===== config.mk =====
export PLATFORM = asap7
export DESIGN_NAME = key_debounce_array
export DESIGN_NICKNAME = d
export VERILOG_FILES = /design/src/rtl/key_debounce_array.sv
export SDC_FILE = /design/constraint.sdc
export NUM_CORES = 1
export LEC_CHECK = 0
export BUFFER_PORTS_ARGS = -buffer_cell BUFx2_ASAP7_75t_R
export CORE_ASPECT_RATIO = 1.1
export CORE_UTILIZATION = 45
export CORNER = TC
export CTS_CLUSTER_DIAMETER = 10
export DETAILED_ROUTE_END_ITERATION = 7
export PLACE_DENSITY = 0.74
export SLEW_MARGIN = 20
export SYNTH_ARGS = -nofsm -noshare
export SYNTH_HDL_FRONTEND = slang
export SYNTH_SLANG_ARGS = --single-unit

===== constraint.sdc =====
# times in ps, capacitances in fF
create_clock -name iClock -period 610 [get_ports iClock]
set_input_delay 122 -clock iClock [delete_from_list [all_inputs] [get_ports iClock]]
set_output_delay 122 -clock iClock [all_outputs]
set_load 1 [all_outputs]

===== src/rtl/key_debounce_array.sv =====
// Debouncer for an array of independent mechanical keys.
// Each channel synchronises its raw input and normalises it so that 1 means
// pressed. A stability counter then requires the changed level to persist for
// STABLE_COUNT qualifying ticks before the debounced level follows.
// Single-cycle press/release pulses and an optional long-press pulse are
// produced from the debounced level.
module key_debounce_array #(
   parameter int CHANNELS     = 4,
   parameter int CNT_WIDTH    = 16,
   parameter int STABLE_COUNT = 20,
   parameter int LONG_COUNT   = 0,
   parameter int ACTIVE_LOW   = 1
) (
   input  logic                iClock,
   input  logic                iReset,
   input  logic                iTick,
   input  logic [CHANNELS-1:0] iKey,
   output logic [CHANNELS-1:0] oKey,
   output logic [CHANNELS-1:0] oPress,
   output logic [CHANNELS-1:0] oRelease,
   output logic [CHANNELS-1:0] oLong
);

   // Input level of a key that is not being pressed; the synchroniser is
   // reset to this so that reset never looks like a press.
   localparam logic [CHANNELS-1:0] ReleasedLevel =
      (ACTIVE_LOW != 0) ? {CHANNELS{1'b1}} : {CHANNELS{1'b0}};

   // Counter value on which the next qualifying tick commits the new level.
   localparam logic [CNT_WIDTH-1:0] StableLast = CNT_WIDTH'(STABLE_COUNT - 1);

   // Hold counter saturation point and the value one tick before it.
   localparam logic [CNT_WIDTH-1:0] LongLimit = CNT_WIDTH'(LONG_COUNT);
   localparam logic [CNT_WIDTH-1:0] LongLast  =
      CNT_WIDTH'((LONG_COUNT > 0) ? (LONG_COUNT - 1) : 0);

   logic [CHANNELS-1:0]  sync1_q;
   logic [CHANNELS-1:0]  sync2_q;
   logic [CHANNELS-1:0]  raw;

   logic [CNT_WIDTH-1:0] stabCnt_q [CHANNELS];
   logic [CNT_WIDTH-1:0] stabCnt_d [CHANNELS];
   logic [CNT_WIDTH-1:0] holdCnt_q [CHANNELS];
   logic [CNT_WIDTH-1:0] holdCnt_d [CHANNELS];

   logic [CHANNELS-1:0]  key_q;
   logic [CHANNELS-1:0]  key_d;
   logic [CHANNELS-1:0]  press_q;
   logic [CHANNELS-1:0]  press_d;
   logic [CHANNELS-1:0]  release_q;
   logic [CHANNELS-1:0]  release_d;
   logic [CHANNELS-1:0]  long_q;
   logic [CHANNELS-1:0]  long_d;

   // Two-flop synchroniser bringing the asynchronous key levels into iClock.
   always_ff @(posedge iClock or posedge iReset) begin
      if (iReset) begin
         sync1_q <= ReleasedLevel;
         sync2_q <= ReleasedLevel;
      end else begin
         sync1_q <= iKey;
         sync2_q <= sync1_q;
      end
   end

   // Polarity normalisation so that raw=1 always means pressed.
   always_comb begin
      raw = (ACTIVE_LOW != 0) ? ~sync2_q : sync2_q;
   end

   // Per-channel debounce and hold-time next-state logic.
   always_comb begin
      key_d     = key_q;
      press_d   = '0;
      release_d = '0;
      long_d    = '0;
      for (int ch = 0; ch < CHANNELS; ch++) begin
         stabCnt_d[ch] = stabCnt_q[ch];
         holdCnt_d[ch] = holdCnt_q[ch];

         if (raw[ch] == key_q[ch]) begin
            stabCnt_d[ch] = '0;
         end else if (iTick) begin
            if (stabCnt_q[ch] >= StableLast) begin
               key_d[ch]     = raw[ch];
               stabCnt_d[ch] = '0;
               press_d[ch]   = raw[ch];
               release_d[ch] = ~raw[ch];
            end else begin
               stabCnt_d[ch] = stabCnt_q[ch] + 1'b1;
            end
         end

         if ((LONG_COUNT == 0) || !key_q[ch]) begin
            holdCnt_d[ch] = '0;
         end else if (iTick && (holdCnt_q[ch] < LongLimit)) begin
            holdCnt_d[ch] = holdCnt_q[ch] + 1'b1;
            long_d[ch]    = (holdCnt_q[ch] == LongLast);
         end
      end
   end

   // Debounce state, counters and registered pulse outputs.
   always_ff @(posedge iClock or posedge iReset) begin
      if (iReset) begin
         key_q     <= '0;
         press_q   <= '0;
         release_q <= '0;
         long_q    <= '0;
         for (int ch = 0; ch < CHANNELS; ch++) begin
            stabCnt_q[ch] <= '0;
            holdCnt_q[ch] <= '0;
         end
      end else begin
         key_q     <= key_d;
         press_q   <= press_d;
         release_q <= release_d;
         long_q    <= long_d;
         for (int ch = 0; ch < CHANNELS; ch++) begin
            stabCnt_q[ch] <= stabCnt_d[ch];
            holdCnt_q[ch] <= holdCnt_d[ch];
         end
      end
   end

   // Output drive straight from the registers.
   always_comb begin
      oKey     = key_q;
      oPress   = press_q;
      oRelease = release_q;
      oLong    = long_q;
   end

endmodule


# --- Word-level counts from Yosys, hierarchy flattened ---
# Cells that the tools add are included.
totals:
  elab_cells: 77
  memories: 0
  mem_bits_ro: 0
  latchBits: 0
  input_bits: 7
  output_inout_bits: 16
  ram_bits: 0
  reg_bits: 84
classes:
  reduce_logical: 8
  mux: 36
  bitwise_logic: 9
  addsub: 4
  n_mul: 0
  magnitude_cmp: 4
  n_shift: 0
  div: 0
  eq_ne: 4
op_table:
  columns: ["operator", "count"]
  rows:
  - ["$mux 16", 12]
  - ["$add 16x1->16 const B", 4]
  - ["$ge 16x5->1 const B", 4]
  - ["$mux 1", 24]
  - ["$reduce_and 3->1", 4]
  - ["$not 1->1", 8]
  - ["$reduce_bool 2->1", 4]
  - ["$eq 1x1->1", 4]
  - ["$not 4->4", 1]

# --- Depth between registers and ports, before layout ---
# Gate-level depths: netlist of run 1.
logic_depth:
  depth_word: 5
  depth_mapped: 5
  depth_no_buf: 3

# --- Worst setup path before layout of run 1 ---
# Ideal clock, no wire load.
synth_path:
  kind: "input to register"
  from: "in iTick"
  to: "reg press_q[1], in the netlist oPress[1]"
  setup_ps: 21.3
  t_arrival_ps: 223.5
  stages: 5
  n_path_buf: 2
  required_ps: 588.7
  slack_ps: 365.2
  path_cell_list: "BUFx6f INVx5 BUFx12f NOR3x1 AND3x1"
synth_via:
  elab_chain_cells: 2
synth_lines:
  columns: ["item", "line", "text"]
  rows:
  - ["from (decl)", "16", "input logic iTick,"]
  - ["$mux 1", "83", "end else if (iTick) begin"]
  - ["$mux 1", "81", "if (raw[ch] == key_q[ch]) begin"]
  - ["via press_d[1]", "49", "logic [CHANNELS-1:0] press_d;"]
  - ["to (signal assigned)", "116", "press_q <= press_d;"]
  - ["to (decl)", "48", "logic [CHANNELS-1:0] press_q;"]
# The timed path passes the listed nets, and every way through them passes these cells.
# A chain may end at the register's enable or synchronous reset.

# --- Final worst setup path of run 1 ---
layout_path:
  from: "reg key_q[2], in the netlist oKey[2]"
  to: "out oKey[2]"
layout_lines:
  columns: ["item", "line", "text"]
  rows:
  - ["from (decl)", "46", "logic [CHANNELS-1:0] key_q;"]
  - ["from (signal assigned)", "115", "key_q <= key_d;"]
  - ["to (decl)", "18", "output logic [CHANNELS-1:0] oKey,"]
# No word-level cell between the ends.

==> results.md, run 1 <==
* Area growth syn-to-layout at 15.4%
* Max-Cap Viols at 0
* Initial core utilization at 47.0%
* Router iterations before antenna repair at 3
* Crit path arrival time at 176 ps
* Largest driver fanout on the critical path at 3
* Worst Path Class, Setup: reg2out
* # DRC at 0
* Worst path bufs/invs at 2
* Register bit total from synthesis at 40
* Number of global-route vias before repair at 1526
* VDD IR max at 0.000831 V
* Count of port buffers added during placement at 18
* Worst hold path startpoint: sync1_q[0]
* Critical Path End Type: output pin
* Vias per Instance at 5.68
* Global-route total usage across every layer at 4.95%
* Top post-synthesis cells by area: DFFASRHQNx1_ASAP7_75t_R (52%), AND3x1_ASAP7_75t_R (4.8%), INVx1_ASAP7_75t_R (4.4%)
* Number of cells in the finished layout apart from fillers at 300
* Largest area contributor in the synthesized netlist: DFFASRHQNx1_ASAP7_75t_R
* Leakage power at 19.5 nW
* Start of the worst register-to-register path: stabCnt_q[50]
* Routed via count at 1705
* Adder-cell area share of the yosys netlist at 0%
* Worst slew margin relative to its limit at 61.6%
* Standard-cell row count at 30
* Flop2flop setup slack at 401 ps
* Overall routed net length at 369 um
* Minimum period implied by the final worst setup slack at 298 ps
* Detailed placer's ending HPWL at 277 um
* Detailed-route wire length per cell at 1.23 um
* Largest buffer count on any clock path at 2
* Fraction of registers with async set or reset after synthesis at 100%
* Clock latency of the later-clocked register in the worst-skew pair at 53 ps
* Cell breakdown of the critical path: INVx1 -> BUFx2
* Clock slew at reported path FFs at 35 ps
* Share of Yosys cell area claimed by the top area cell type at 52.4%
* Core box area at 61.7 um2
* Number of I/O pins at 23
* Number of nets with antenna violations after detailed routing at 0
* Tcrit/Tclk final at 48.8%
* Setup Skew at 5.06 ps
* Number of buffers created by CTS at 5
* Wire length of the first global-routing pass at 645 um
* Data required time of the critical path at 488 ps
* Actual slew at the worst max-slew pin at 123 ps
* R2R depth at 3
* Largest family of logic cells by synthesized area: simple AND/OR/NAND/NOR gates
* Reg2Reg Capture Point: oKey[0]
* Cell area after synthesis at 29.0 um2
* Post-route setup TNS at 0 ps
* Post-CTS repair timing setup buffer count at 0
* Min-Delay Endpoint: sync2_q[0]
* Area of the die at 100 um2
* Share of the synthesized area in compound gates (AO/OA/AOI/OAI) at 17.1%
* Avg Cell Area, Syn at 0.161 um2
* Synth unique cells at 26
* Cell count after placement at 293
* Setup repair after global routing missed its margin: false
* Startpoint class of the critical path: register
* Delay of the slowest cell on the worst path at 76 ps
* Power density over cell area at 3450 nW/um2
* Final global-route overflow total at 0
* Min-delay worst type: reg2reg
* Xor-xnor portion of the synthesized cell area at 4.63%
* Ant diodes at 0
* Number of instances on the worst hold path at 1
* Final-stage net count at 247
* Share of final-layout standard cells stronger than drive strength 1 at 23.8%
* CTS Hold Buffers Added at 0
* Floorplan die height at 10.4 um
* Setup violations, final at 0
* H-tree level count at 2
* Number of hold violations in the final report at 0
* Syn Inst Count at 180
* Final core utilization at 54.2%
* Crit-path slowest cell: DFFASRHQNx1_ASAP7_75t_R
* CTS tree: done
* Seq/Total Area, Yosys at 52.4%
* Cell family with most CP delay: flip-flops
* Fillers at 329
* Result of the run: finished clean
* Count of cells resized by post-cts repair at 0
* Synth warnings at 1
* Root Buffer Master: BUFx2_ASAP7_75t_R
* Max Slew Vio Count at 0
* Pin count of the biggest net entering global routing at 41
* Synthesized-area fraction occupied by and/or/nand/nor cells at 17.2%
* Routability-driven placement congestion ratio at 0.496
* Clock net sink count at 40
* Main synth FF type: DFFASRHQNx1_ASAP7_75t_R
* Number of DRC markers after the initial detailed-route iteration at 17
* Achievable clock frequency at 3.36 GHz
* Floorplan die width at 9.65 um
==> sequential cells by signal, summed over array words and instances (netlist names) <==
register and flops:
oKey 4, sync1_q 4, oRelease 4, sync2_q 4, oPress 4, stabCnt_q 20
==> cell families after synthesis <==
family | after synthesis
AND/OR/NAND/NOR | 52
buffers and inverters | 38
AO/OA/AOI/OAI | 40
XOR/XNOR | 8
other | 2
flip-flops | 40
==> cells in the mapped netlist, drive strengths merged, types with 8 or more instances <==
| library cell | number |
|---|---|
| DFFASRHQN | 40 |
| XNOR2 | 8 |
| AND3 | 16 |
| NAND2 | 12 |
| INV | 30 |
| OA211 | 8 |
| OA21 | 8 |
| AOI21 | 8 |
| BUF | 8 |
| OR4 | 8 |
==> worst max-delay path by stage <==
stage / start / endpoint / slack (ps) / cells past startpoint
CTS: oKey[2] / oKey[2] / 309 / 2
global route: oKey[2] / oKey[2] / 301 / 2
floorplan: iReset / sync1_q[0] / 322 / 1
finish: oKey[2] / oKey[2] / 312 / 2
global placement: iTick / stabCnt_q[19] / 304 / 4
detailed placement: iTick / stabCnt_q[19] / 301 / 4
==> metrics by stage <==
stage | total power [W] | cell area [um2] | hold WS [ps] | worst slack [ps]
after CTS | 0.000117 | 33.4 | 43.6 | 309
final | 0.000115 | 33.4 | 43.6 | 312
after floorplan | 0.0000819 | 30.8 | 46.6 | 322
after detailed placement | 0.0000835 | 32.9 | 47.5 | 301
after global placement | 0.0000833 | 32.9 | 46.6 | 304
after global routing | 0.000120 | 33.4 | 45.2 | 301
==> layout make-up <==
class | count | area, um2 | share of cell area, %
multi-input combinational | 100 | 11.3 | 33.8
tap | 60 | 1.75 | 5.24
clock inverter | 2 | 0.146 | 0.436
clock buffer | 5 | 0.365 | 1.09
tie | 44 | 1.92 | 5.76
timing repair buffer | 19 | 1.40 | 4.19
inverter | 30 | 1.37 | 4.10
sequential | 40 | 15.2 | 45.4
==> placed cells by master (no fill, tap or decap), drive strengths merged <==
cell type	instances
DFFASRHQN	40
TIEHI	40
INV	32
BUF	24
AND3	16
NAND2	12
OA211	8
AOI21	8
OA21	8
OR4	8
XNOR2	8
OA31	4
NOR2	4
OAI21	4
OR3	4
AO21	4
NOR3	4
OAI22	4
AND2	4
TIELO	4
==> power breakdown <==
group	switching [W]	total, W	internal [W]
logic	0.0000121	0.0000215	0.00000935
registers	0.00000621	0.0000603	0.0000540
clock network	0.0000239	0.0000336	0.00000976
==> layer usage <==
metal	wire (um)	GRT usage, %	share of wire [%]
M2	134	10.8	36
M3	191	9.51	52
M4	22	1.76	6.0
M5	21	2.38	5.7
M6	0	0	0
M7	0	0	0
No activity file was read; power rests on OpenSTA's default activity.
==> run 2, diff against run 1 <==
==> constraint.sdc (replaced) <==
# times in ps, capacitances in fF
create_clock -name iClock -period 305 [get_ports iClock]
set_input_delay 61 -clock iClock [delete_from_list [all_inputs] [get_ports iClock]]
set_output_delay 61 -clock iClock [all_outputs]
set_load 1 [all_outputs]
==> results.md, run 2 (same netlist as run 1, synthesis figures left out) <==
* Result of the run: finished clean
* Actual slew at the worst max-slew pin at 132 ps
* Commonest non-fill, non-tap cells in the layout: DFFASRHQNx1_ASAP7_75t_R (40), TIEHIx1_ASAP7_75t_R (40), INVx1_ASAP7_75t_R (29), BUFx2_ASAP7_75t_R (28), AND3x1_ASAP7_75t_R (16)
* Final global-route overflow total at 0
* Leakage power at 20.2 nW
* Clock net sink count at 40
* Min-delay worst type: in2reg
* Routed via count at 1744
* Number of hold violations in the final report at 0
* Largest buffer count on any clock path at 2
* Max Slew Vio Count at 0
* Post-route setup TNS at 0 ps
* Worst slew margin relative to its limit at 58.8%
* Instance area at placement at 33.0 um2
* Number of flip-flops under the largest register name at 20
* Global-route total usage across every layer at 5.21%
* Achievable clock frequency at 4.19 GHz
* Wire length on M2 at 134 um
* Number of global-route vias before repair at 1542
* Clock slew at reported path FFs at 37 ps
* Number of buffers created by CTS at 5
* Root Buffer Master: BUFx2_ASAP7_75t_R
* Detailed placer's ending HPWL at 284 um
* CTS tree: done
* Floorplan die width at 9.65 um
* Setup violations, final at 0
* Routability-driven placement congestion ratio at 0.523
* Wire length of the first global-routing pass at 660 um
* Final-stage net count at 252
* Critical Path End Type: output pin
* Vias per Instance at 5.70
* Initial core utilization at 47.0%
* Tcrit/Tclk final at 78.2%
* Data required time of the critical path at 244 ps
* Setup repair after global routing missed its margin: false
* Number of instances on the worst hold path at 2
* Count of port buffers added during placement at 18
* Overall routed net length at 401 um
* VDD IR max at 0.00208 V
* Number of I/O pins at 23
* Area growth syn-to-layout at 17.4%
* H-tree level count at 2
* Setup Skew at 5.66 ps
* Standard-cell row count at 30
* Worst Path Class, Setup: reg2out
* Fillers at 363
* Floorplan die height at 10.4 um
* Final worst slack at 66.6 ps
* Area of the die at 100 um2
* Power density over cell area at 7350 nW/um2
* Max-Cap Viols at 0
* Router iterations before antenna repair at 2
* Number of DRC markers after the initial detailed-route iteration at 40
* Ant diodes at 0
* Share of final-layout standard cells stronger than drive strength 1 at 25.6%
* Design area at 34.0 um2
* Minimum period implied by the final worst setup slack at 238 ps
* Uppermost layer routed: M5
* Clock latency of the later-clocked register in the worst-skew pair at 54 ps
* Register with the most flip-flops: stabCnt_q
* R2R depth at 3
* Largest driver fanout on the critical path at 3
* M3 routed wirelength at 214 um
* M4 wire len at 30 um
* Pin count of the biggest net entering global routing at 41
* Core box area at 61.7 um2
* Detailed-route wire length per cell at 1.31 um
* Worst slack at placement at 97.6 ps
* Number of nets with antenna violations after detailed routing at 0
* Startpoint class of the critical path: register
* Crit path arrival time at 177 ps
* # DRC at 0
run 2: repair_timing:
action,4_1_cts,5_1_grt
endpoints found under the hold margin,2,2
setup endpoints to repair,0,0
resized for setup,0,0
hold buffers,2,2
setup buffers,0,0
run 2: per-stage QoR:
| stage | power [W] | util, % | hold WS, ps | cells |
|---|---|---|---|---|
| after floorplan | 0.000164 | - | 46.6 | 222 |
| after global placement | 0.000167 | 53.5 | 46.7 | 294 |
| after detailed placement | 0.000167 | 53.5 | 47.2 | 294 |
| after CTS | 0.000252 | 54.9 | 0.376 | 304 |
| after global routing | 0.000259 | 55.1 | 13.6 | 306 |
| final | 0.000250 | 55.1 | 18.0 | 306 |
run 2: layout make-up:
cell class | count | area [um2] | area share, %
clock buffers | 7 | 0.642 | 1.89
clock inverters | 1 | 0.0729 | 0.215
inverters | 30 | 1.37 | 4.03
multi-input cells | 100 | 11.3 | 33.2
flip-flops and latches | 40 | 15.2 | 44.6
well taps | 60 | 1.75 | 5.15
tie cells | 44 | 1.92 | 5.66
repair buffers | 24 | 1.78 | 5.23
run 2: routing by layer:
layer,global-route usage [%],up-vias
M7,0,-
M6,0,0
M5,2.88,0
M4,1.93,25
M3,10.4,75
M2,10.4,971
M1,-,673
run 2: path summary, 6_finish.rpt:
check | start | end | slack [ps]
min in group asynchronous | iReset | stabCnt_q[32] | 39
max in group asynchronous | iReset | sync1_q[0] | 190
min | iKey[3] | sync1_q[3] | 18
max | oKey[0] | oKey[0] | 67
max reg2reg | stabCnt_q[17] | oRelease[2] | 95
min reg2reg | sync1_q[0] | sync2_q[0] | 38
run 2: critical path, cell delays in order (launching register included):
cell and delay (ps):
DFFASRHQNx1_ASAP7_75t_R 77, INVx1_ASAP7_75t_R 23, BUFx2_ASAP7_75t_R 23
run 2: power by group:
group	switching [W]	total [W]	internal (W)
combinational	0.0000247	0.0000443	0.0000196
clock	0.0000503	0.0000852	0.0000349
sequential	0.0000122	0.000120	0.000108
total	0.0000872	0.000250	0.000163
